===== src/rtl/snax_simbacore_pkg.sv =====
// Shared types and CSR address-map helpers for the SimbaCore CSR manager.
package snax_simbacore_pkg;

  typedef enum logic [1:0] {
    IDLE  = 2'd0,
    ISSUE = 2'd1,
    RUN   = 2'd2
  } state_e;

  // Offsets of each region relative to the RW/RO word counts.
  localparam int unsigned StartOffsetFromRw   = 1;
  localparam int unsigned RoBaseOffsetFromRw  = 0;
  localparam int unsigned CounterOffsetFromRo = 0;

  function automatic int unsigned start_addr(input int unsigned rw_count);
    return rw_count - StartOffsetFromRw;
  endfunction

  function automatic int unsigned ro_base_addr(input int unsigned rw_count);
    return rw_count + RoBaseOffsetFromRw;
  endfunction

  function automatic int unsigned counter_addr(input int unsigned rw_count,
                                               input int unsigned ro_count);
    return rw_count + ro_count + CounterOffsetFromRo;
  endfunction

endpackage


===== src/rtl/snax_simbacore_csr_manager.sv =====
// CSR front-end for SimbaCore: config register file, launch FSM and read responses.
// Define SNAX_SIMBACORE_CYCLE_COUNTER_EN to add a readable RUN-cycle counter.
module snax_simbacore_csr_manager
  import snax_simbacore_pkg::*;
#(
  parameter int unsigned RegRWCount   = 6,
  parameter int unsigned RegROCount   = 2,
  parameter int unsigned RegDataWidth = 32,
  parameter int unsigned RegAddrWidth = 32
) (
  input  logic                                     clk_i,
  input  logic                                     rst_i,
  input  logic [RegAddrWidth-1:0]                  csr_req_addr_i,
  input  logic [RegDataWidth-1:0]                  csr_req_data_i,
  input  logic                                     csr_req_wen_i,
  input  logic                                     csr_req_valid_i,
  output logic                                     csr_req_ready_o,
  output logic [RegDataWidth-1:0]                  csr_rsp_data_o,
  output logic                                     csr_rsp_valid_o,
  input  logic                                     csr_rsp_ready_i,
  output logic [RegRWCount-2:0][RegDataWidth-1:0]  csr_reg_set_o,
  output logic                                     csr_reg_set_valid_o,
  input  logic                                     csr_reg_set_ready_i,
  input  logic [RegROCount-1:0][RegDataWidth-1:0]  csr_reg_ro_set_i
);

  localparam int unsigned NumCfg = RegRWCount - 1;
  localparam logic [RegAddrWidth-1:0] StartAddr = RegAddrWidth'(start_addr(RegRWCount));

  state_e                               state_q, state_d;
  logic [NumCfg-1:0][RegDataWidth-1:0]  cfg_q, cfg_d;
  logic                                 set_valid_q, set_valid_d;
  logic                                 rsp_valid_q, rsp_valid_d;
  logic [RegDataWidth-1:0]              rsp_data_q, rsp_data_d;
  logic                                 run_first_q, run_first_d;
`ifdef SNAX_SIMBACORE_CYCLE_COUNTER_EN
  localparam logic [RegAddrWidth-1:0] CntAddr =
    RegAddrWidth'(counter_addr(RegRWCount, RegROCount));
  logic [RegDataWidth-1:0]              cnt_q, cnt_d;
`endif

  logic                    wr_hs, rd_hs, busy;
  logic [RegDataWidth-1:0] rd_data;

  assign csr_req_ready_o     = !rsp_valid_q || csr_rsp_ready_i;
  assign wr_hs               = csr_req_valid_i && csr_req_ready_o && csr_req_wen_i;
  assign rd_hs               = csr_req_valid_i && csr_req_ready_o && !csr_req_wen_i;
  assign busy                = csr_reg_ro_set_i[0][0];
  assign csr_rsp_valid_o     = rsp_valid_q;
  assign csr_rsp_data_o      = rsp_data_q;
  assign csr_reg_set_o       = cfg_q;
  assign csr_reg_set_valid_o = set_valid_q;

  always_comb begin
    rd_data = '0;
    for (int unsigned i = 0; i < NumCfg; i++) begin
      if (csr_req_addr_i == RegAddrWidth'(i)) rd_data = cfg_q[i];
    end
    if (csr_req_addr_i == StartAddr) rd_data = RegDataWidth'(state_q != IDLE);
    for (int unsigned i = 0; i < RegROCount; i++) begin
      if (csr_req_addr_i == RegAddrWidth'(ro_base_addr(RegRWCount) + i)) begin
        rd_data = csr_reg_ro_set_i[i];
      end
    end
`ifdef SNAX_SIMBACORE_CYCLE_COUNTER_EN
    if (csr_req_addr_i == CntAddr) rd_data = cnt_q;
`endif
  end

  always_comb begin
    state_d     = state_q;
    cfg_d       = cfg_q;
    rsp_valid_d = rsp_valid_q;
    rsp_data_d  = rsp_data_q;
    run_first_d = run_first_q;
`ifdef SNAX_SIMBACORE_CYCLE_COUNTER_EN
    cnt_d       = cnt_q;
`endif

    if (rsp_valid_q && csr_rsp_ready_i) rsp_valid_d = 1'b0;
    if (rd_hs) begin
      rsp_valid_d = 1'b1;
      rsp_data_d  = rd_data;
    end

    // Config and start writes only land in IDLE; elsewhere they are handshaken and dropped.
    unique case (state_q)
      IDLE: begin
        if (wr_hs) begin
          for (int unsigned i = 0; i < NumCfg; i++) begin
            if (csr_req_addr_i == RegAddrWidth'(i)) cfg_d[i] = csr_req_data_i;
          end
          if (csr_req_addr_i == StartAddr && csr_req_data_i[0]) begin
            state_d = ISSUE;
`ifdef SNAX_SIMBACORE_CYCLE_COUNTER_EN
            cnt_d   = '0;
`endif
          end
        end
      end
      ISSUE: begin
        if (csr_reg_set_ready_i) begin
          state_d     = RUN;
          run_first_d = 1'b1;
        end
      end
      RUN: begin
        run_first_d = 1'b0;
`ifdef SNAX_SIMBACORE_CYCLE_COUNTER_EN
        if (cnt_q != '1) cnt_d = cnt_q + 1'b1;
`endif
        // Busy may lag the launch by a cycle, so the first RUN cycle never completes.
        if (!run_first_q && !busy) state_d = IDLE;
      end
      default: state_d = IDLE;
    endcase

    set_valid_d = (state_d == ISSUE);
  end

  always_ff @(posedge clk_i or posedge rst_i) begin
    if (rst_i) begin
      state_q     <= IDLE;
      cfg_q       <= '0;
      set_valid_q <= 1'b0;
      rsp_valid_q <= 1'b0;
      rsp_data_q  <= '0;
      run_first_q <= 1'b0;
`ifdef SNAX_SIMBACORE_CYCLE_COUNTER_EN
      cnt_q       <= '0;
`endif
    end else begin
      state_q     <= state_d;
      cfg_q       <= cfg_d;
      set_valid_q <= set_valid_d;
      rsp_valid_q <= rsp_valid_d;
      rsp_data_q  <= rsp_data_d;
      run_first_q <= run_first_d;
`ifdef SNAX_SIMBACORE_CYCLE_COUNTER_EN
      cnt_q       <= cnt_d;
`endif
    end
  end

endmodule


===== config.mk =====
export PLATFORM = asap7
export DESIGN_NAME = snax_simbacore_csr_manager
export DESIGN_NICKNAME = d
export VERILOG_FILES = /design/src/rtl/snax_simbacore_pkg.sv /design/src/rtl/snax_simbacore_csr_manager.sv
export SDC_FILE = /design/constraint.sdc
export NUM_CORES = 1
export LEC_CHECK = 0
export BUFFER_PORTS_ARGS = -buffer_cell BUFx2_ASAP7_75t_R
export CAP_MARGIN = 10
export CORE_MARGIN = 1
export CORE_UTILIZATION = 59
export CORNER = BC
export DETAILED_ROUTE_END_ITERATION = 10
export PLACE_DENSITY = 0.85
export SLEW_MARGIN = 20
export SYNTH_ARGS = -nofsm -noshare
export SYNTH_HDL_FRONTEND = slang
export SYNTH_SLANG_ARGS = --single-unit

===== constraint.sdc =====
# times in ps, capacitances in fF
create_clock -name clk_i -period 1240 [get_ports clk_i]
set_input_delay 186 -clock clk_i [delete_from_list [all_inputs] [get_ports clk_i]]
set_output_delay 186 -clock clk_i [all_outputs]
set_load 2 [all_outputs]

==> reports/metrics.cfg, run 1 <==
[hold_path]
min_path_type=flip-flop to flip-flop

[grt]
overflow=0
grt_pass1_vias=11700
m4_usage=0.0570
grt_max_degree=72
grt_usage=0.155
grt_first_pass_wirelength_mm=6.60
m3_usage=0.310
use_m2=0.359
top_usage_layer=M2

[floorplanning]
rows=60
design.core.area_um2=263
chipHeight_um=18.3
die_area_um2=335
pin_count=329
start_util=0.595
die_w_um=18.3

[cts]
insertion_delay_ps=65
cts_sinks=196
cts_setup_buffers=0
cts-resized-gates=0
htreeDepth=4
clk_pin_slew_ps=13
ctsRootBufferMaster=BUFx4
clock_path_buffers=2
cts_made_buffers=17
cts_tree=built
cts_hold_buf=0

[placement]
gp_congestion=0.575
place_worst_setup_slack_ps=683
dp_cells=1695
port_buffers=328
post-dp-hpwl_mm=2.99

[worst_setup_path]
cp_data_arrival_time_ps=563
startpoint_type=primary input
critPathKind=primary input to flip-flop
path_max_fanout=64
cp.required_ps=1285
max_stage_delay_ps=114
crit_slowest_cell=OR2x2
path_cells=BUFx2 -> NAND2x1 -> OR3x1 -> OR2x2 -> OA21x2
end_kind=flip-flop

[final_layout]
syn_to_final_growth_pct=23.2
drive_gt1_frac=0.369
layout_common_cells=328 x BUFx2, 205 x OA21x2, 203 x INVx1
diodes=0
layout_commonest_cell=BUFx2
stdcell_count=1727
finish.net_count=1728

[outcome]
status=completed

[logic_synthesis]
ys_warn_count=1
syn-instance-count=1126
synth_largest_area_cell=DFFASRHQNx1
syn_avg_cell_area_um2=0.139
synth.area.top_cells=DFFASRHQNx1 47%, OA21x2 13%, NAND2x1 6.8%
synth_top_area_frac=0.474
ys_types=34
ys_ff_latch=196
async_flop_share=1.00
ys_seq_area_frac=0.474
synth_ff_type=DFFASRHQNx1
netlist_area_um2=157

[timing]
finalSetupViolCount=0
slew_headroom=0.234
max_clock_freq_mhz=1930
finalHoldViolations=0
skew_ps=5.14
layout_setup_ws_ps=722
rsz0062_at_grt=false
period_minus_slack_ps=518
worst_pin_slew_ps=245
tns_ps=0
slew_violations=0
fin_crit_sh=0.417

[detailed_routing]
drt_wl_total_mm=4.43
drc_errors=0
dr.pass1.iters=4
vias=13100
ant_nets=0
viasPerCell=7.59
wl_per_cell_um=2.57
drtIter0Drc=324

[power_and_ir_drop]
power_density_mw_per_mm2=2150
total_power_w=0.000416
ir_worst_vdd_mv=1.18
leakagePower_nw=119

[flow_run]
drv_cap=0

-- flip-flops by register name, indices dropped and copies added, names as in the netlist --
register         cells
csr_reg_set_o      160
csr_rsp_data_o      32
csr_rsp_valid_o      1
run_first_q          1
state_q              2
-- cells by family after synthesis --
group,share of synthesized area
AOI/OAI and AO/OA,0.286
buffers and inverters,0.0978
other,0.000279
and+or+nand+nor,0.142
DFF,0.474
-- through the flow --
stage	hold WS (ps)	instance area, µm²	utilization
6_report	38.8	193	0.733
5_1_grt	39.5	193	0.733
4_1_cts	38.7	193	0.733
3_5_place_dp	38.3	187	0.709
3_3_place_gp	38.3	187	0.709
2_1_floorplan	37.2	165	-
-- path summary, 6_finish.rpt --
kind                                    startpoint                 end  slack [ps]  cells past startpoint
worst max-delay path             csr_req_addr_i[0]  csr_reg_set_o[100]         722                      5
worst min-delay path            csr_rsp_data_o[12]  csr_rsp_data_o[12]          39                      1
worst max register to register     csr_rsp_valid_o   csr_reg_set_o[68]         820                      6
worst min register to register  csr_rsp_data_o[12]  csr_rsp_data_o[12]          39                      1
max in group asynchronous                    rst_i  csr_reg_set_o[112]         928                      3
min in group asynchronous                    rst_i  csr_rsp_data_o[11]         149                      2
-- power by group --
group	switching [W]	leakage, nW	internal [W]
sequential	0.00000172	22.7	0.000172
clock	0.000102	4.95	0.0000980
combinational	0.0000270	90.9	0.0000145
-- critical path: cells and delay by family --
| family | cells | cell delay (ps) |
|---|---|---|
| and+or+nand+nor | 3 | 261 |
| buffers and inverters | 1 | 38 |
| AOI/OAI and AO/OA | 1 | 37 |
-- synthesized netlist by cell type, types with 2 or more instances --
master and instances:
DFFASRHQNx1 196, OR2x2 8, OR4x1 40, AO21x1 106
AND4x1 2, BUFx2 60, AO32x1 18, OAI21x1 2
AOI22x1 10, OR5x1 3, NAND2x1 122, NOR2x1 41
OA21x2 205, BUFx4f 3, OR3x1 8, BUFx3 10
INVx1 204, AOI21x1 3, AND2x2 7, AO31x2 3
AND5x1 2, OAI22x1 14, AO221x1 23, AOI221x1 20
BUFx12f 2, BUFx6f 2, AND3x1 5
-- layer usage --
| layer | share of wire | vias to the layer above | routed length (µm) |
|---|---|---|---|
| M5 | 0.040 | 0 | 179 |
| M4 | 0.17 | 200 | 739 |
| M7 | 0 | - | 0 |
| M3 | 0.48 | 1320 | 2120 |
| M2 | 0.31 | 7070 | 1400 |
| M6 | 0 | 0 | 0 |
| M1 | - | 4523 | - |
-- layout make-up --
class,instances,area [µm²]
fill,1371,70.2
timing repair buffer,331,24.2
sequential,196,74.3
tie,196,8.57
inverter,204,8.95
clock buffer,20,3.95
multi-input combinational,648,67.3
tap,120,3.50
clock inverter,12,2.38
No activity file was read; power rests on OpenSTA's default activity.
==> run 2: changes to the inputs <==
CORE_UTILIZATION = 49   (was 59)
PLACE_DENSITY = 0.76   (was 0.85)
clock period = 450 ps   (was 1240 ps; I/O delays follow)
==> run 2 against run 1 <==
Clock skew is 0.64 ps lower. Clock power rose to 2.7 times the previous value. Core utilization fell by 11 points. Cell count grew 1.3%. Sequential share of layout area decreased by 0.21 points. Global-route usage shrank 1.7 points. Register-to-register slack worse by 660 ps. Worst setup slack worse by 570 ps. Non-clock buffer count grew 14. Power grew to 2.7 times the previous value. Hold slack got worse by 19 ps. Die area rose by 18%. Highest routed layer unchanged.
==> reports/metrics.cfg, run 2 (synthesis results as in run 1) <==
[outcome]
status=completed

[timing]
max_clock_freq_mhz=3370
finalSetupViolCount=0
slew_headroom=0.387
rsz0062_at_grt=false
worst_pin_slew_ps=196
fin_crit_sh=0.660
skew_ps=4.50
period_minus_slack_ps=297
holdWs_ps=20.0
slew_violations=0
layout_setup_ws_ps=153
tns_ps=0
finalHoldViolations=0

[cts]
cts_setup_buffers=0
clk_pin_slew_ps=16
cts_hold_buf=0
cts_sinks=196
cts-resized-gates=0
cts_tree=built
clock_path_buffers=2
ctsRootBufferMaster=BUFx4
cts_made_buffers=17
htreeDepth=4
insertion_delay_ps=65

[final_layout]
diodes=0
layout_commonest_cell=BUFx2
finish.net_count=1742
drive_gt1_frac=0.374
seqCellArea_um2=74.3
fill_cells=1768
multi_input_area_um2=67.3
syn_to_final_growth_pct=23.9
largest_register_ffs=160
fin_util=0.621
layout_common_cells=329 x BUFx2, 205 x OA21x2, 203 x INVx1
stdcell_count=1750

[flow_run]
drv_cap=0

[worst_setup_path]
critPathKind=primary input to flip-flop
max_stage_delay_ps=62
path_max_fanout=27
timing.rr.start=csr_rsp_valid_o
crit_buf_inv=3
crit_slowest_cell=AND4x1
cp_data_arrival_time_ps=343
cp.required_ps=496
end_kind=flip-flop
rr_worst_depth=6
crit_start=csr_req_addr_i[0]
reg2reg_slack_ps=155
critPathTopFamily=buffers and inverters
path_cells=BUFx2 -> INVx1 -> AND2x2 -> AND4x1 -> BUFx3 -> AO221x1 -> OR4x1 -> AO32x1
startpoint_type=primary input
r2r_end=csr_reg_set_o[22]

[power_and_ir_drop]
ir_worst_vdd_mv=2.57
clkPwrFrac=0.476
internal-power_w=0.000805
p_seq_frac=0.422
power_density_mw_per_mm2=5850
switching_share=0.291
power.switching_w=0.000331
combPwrFrac=0.102
leakagePower_nw=121

[floorplanning]
die_w_um=19.9
start_util=0.501
die_area_um2=395
design.core.area_um2=313
pin_count=329
rows=65
chipHeight_um=19.9

[placement]
post-dp-hpwl_mm=3.15
dp_cells=1719
place_worst_setup_slack_ps=97.6
gp_congestion=0.585
port_buffers=328

[detailed_routing]
dr.pass1.iters=4
vias=13100
wl_m3_mm=2.09
drc_errors=0
viasPerCell=7.49
m4WireLength_um=767
drt_wl_total_mm=4.55
m2Wirelength_mm=1.49
wl_per_cell_um=2.60
ant_nets=0
drtIter0Drc=345

[grt]
overflow=0
grt_usage=0.138
grt_pass1_vias=11600
grt_first_pass_wirelength_mm=6.64
grt_max_degree=67

[hold_path]
hold_depth=2
min_path_type=primary input to flip-flop
holdPathEnd=csr_reg_set_o[111]
worstHoldStart=csr_req_data_i[15]

## run 2: final cells by class
type	count	share of cell area
flip-flops and latches	196	0.383
multi-input cells	648	0.347
repair buffers	345	0.133
inverters	204	0.0461
tie cells	196	0.0441
clock buffers	23	0.0231
well taps	130	0.0195
clock inverters	8	0.00511
## run 2: how the worst max path moves through the flow
stage / depth (start not counted) / end / slack (ps)
floorplan: 1 / csr_reg_set_o[0] / 12
global placement: 8 / csr_rsp_data_o[20] / 102
detailed placement: 8 / csr_rsp_data_o[29] / 98
CTS: 8 / csr_rsp_data_o[27] / 160
global route: 8 / csr_rsp_data_o[23] / 151
finish: 8 / csr_rsp_data_o[22] / 153
## run 2: per-layer routing
metal / GRT usage / part of all wire / vias to the layer above
M1: - / - / 4550
M4: 0.0519 / 0.17 / 210
M2: 0.324 / 0.33 / 7080
M3: 0.268 / 0.46 / 1260
M7: 0 / 0 / -
M6: 0 / 0 / 0
M5: 0.0364 / 0.045 / 0
## run 2: power by group through the flow
stage                     registers [W]  clock network [W]  logic [W]
after floorplan                0.000499                  0  0.0000618
after global placement         0.000492                  0   0.000113
after detailed placement       0.000492                  0   0.000114
after CTS                      0.000480           0.000543   0.000114
after global routing           0.000480           0.000562   0.000121
final                          0.000480           0.000541   0.000115
## run 2: metrics by stage
| stage | area (µm²) | total power, W |
|---|---|---|
| floorplan | 165 | 0.000561 |
| global placement | 189 | 0.000605 |
| detailed placement | 189 | 0.000606 |
| CTS | 194 | 0.00114 |
| global route | 194 | 0.00116 |
| finish | 194 | 0.00114 |
==> run 3: changes to the inputs <==
clock period = 270 ps   (was 450 ps; I/O delays follow)
==> run 3 against run 2 <==
First-iteration DRC count is 5.2% higher. Global-route usage is 0.22 points higher. Sequential power is 66% higher. Critical path type is now flip-flop to flip-flop. Clock skew is 0.15 ps lower. Via count is 4.2% higher. Cell count is 5.6% higher. Hold slack worse by 18 ps. Critical path depth is 1 lower. Sequential share of layout area is 1.6 points lower. Die area stayed put.
==> reports/metrics.cfg, run 3 (synthesis results as in run 1) <==
[worst_setup_path]
max_stage_delay_ps=43
r2r_end=csr_reg_set_o[108]
path_common_cell=OR2x2
crit_buf_inv=2
critPathKind=flip-flop to flip-flop
startpoint_type=flip-flop
cp_data_arrival_time_ps=286
end_kind=flip-flop
timing.rr.start=csr_rsp_valid_o
cp.required_ps=319
path_cells=OR2x2 -> AND5x2 -> INVx1 -> OR2x2 -> BUFx3 -> NAND2x1 -> OA21x2
crit_slowest_cell=DFFASRHQNx1
path_max_fanout=25
rr_worst_depth=7
critPathTopFamily=simple AND/OR/NAND/NOR gates
reg2reg_slack_ps=33

[cts]
cts_setup_buffers=0
cts_hold_buf=55
htreeDepth=4
ctsRootBufferMaster=BUFx4
cts_tree=built
insertion_delay_ps=65
cts_made_buffers=17
clock_path_buffers=2
clk_pin_slew_ps=20
cts_sinks=196
cts-resized-gates=0

[hold_path]
min_path_type=primary input to flip-flop
holdPathEnd=csr_rsp_data_o[11]
worstHoldStart=csr_reg_ro_set_i[43]
hold_depth=3

[detailed_routing]
drc_errors=0
ant_nets=0
dr.pass1.iters=6
viasPerCell=7.39
drtIter0Drc=363
drt_wl_total_mm=4.62
wl_per_cell_um=2.50
vias=13600

[placement]
port_buffers=328
gp_congestion=0.589
placed_area_um2=193
post-dp-hpwl_mm=3.39

[final_layout]
fill_cells=1699
drive_gt1_frac=0.410
final_area_um2=203
multi_input_area_um2=67.3
diodes=0
seqCellArea_um2=74.3
syn_to_final_growth_pct=29.4
finish.net_count=1839
largest_register_ffs=160
layout_commonest_cell=BUFx2
layout_common_cells=384 x BUFx2, 205 x OA21x2, 203 x INVx1
fin_util=0.649

[grt]
grt_max_degree=62
grt_pass1_vias=12300
grt_usage=0.140
grt_first_pass_wirelength_mm=6.83
overflow=0

[power_and_ir_drop]
leakagePower_nw=130
ir_worst_vdd_mv=4.50
power_density_mw_per_mm2=9200
total_power_w=0.00187

[floorplanning]
die_w_um=19.9
start_util=0.501
rows=65
pin_count=329
chipHeight_um=19.9
die_area_um2=395
design.core.area_um2=313

[timing]
slew_headroom=0.600
skew_ps=4.35
max_clock_freq_mhz=4220
worst_pin_slew_ps=128
fin_crit_sh=0.878
finalHoldViolations=0
tns_ps=0
finalSetupViolCount=0
rsz0062_at_grt=false
slew_violations=0
period_minus_slack_ps=237

[outcome]
status=completed

[flow_run]
drv_cap=0

-- run 3: changes by cell type in the layout (fill, tap and decap cells not counted), sizes merged --
cell | previous run | this run
INV | 211 | 215
BUF | 368 | 459
CKINVDC | 1 | 4
-- run 3: routing by layer --
layer  wire length (µm)  global-route usage
M2                 1450               0.321
M3                 2220               0.286
M4                  761              0.0454
M5                  183              0.0339
M6                    0                   0
M7                    0                   0
-- run 3: area by class of cell --
| type | instances | share of cell area |
|---|---|---|
| clock buffers | 17 | 0.0166 |
| clock inverters | 15 | 0.0115 |
| inverters | 204 | 0.0442 |
| flip-flops and latches | 196 | 0.366 |
| repair buffers | 442 | 0.169 |
| well taps | 130 | 0.0187 |
| tie cells | 196 | 0.0423 |
| multi-input cells | 648 | 0.332 |
-- run 3: power breakdown --
group          switching, W  internal (W)
Combinational      0.000131     0.0000825
Sequential       0.00000826      0.000790
Clock              0.000462      0.000392
-- run 3: stage by stage --
stage               worst slack, ps  cells  hold slack (ps)
floorplan                      26.0   1321             37.2
global placement               4.35   1760             38.2
detailed placement             2.42   1760             38.4
CTS                            44.2   1847            0.455
global route                   30.5   1848             1.62
finish                         33.0   1848             1.98
-- run 3: how the worst max path moves through the flow --
stage	from	end	cells after the start
finish	csr_rsp_valid_o	csr_reg_set_o[108]	7
global route	csr_rsp_valid_o	csr_reg_set_o[108]	7
CTS	csr_rsp_valid_o	csr_reg_set_o[108]	7
detailed placement	csr_req_addr_i[25]	csr_rsp_data_o[10]	9
global placement	csr_req_addr_i[10]	csr_rsp_data_o[14]	9
floorplan	csr_req_addr_i[4]	csr_rsp_data_o[12]	10
-- run 3: tightest hold or removal path, cell delays in order --
cell	delay, ps
BUFx2	10
OA21x2	15
AO32x1	17
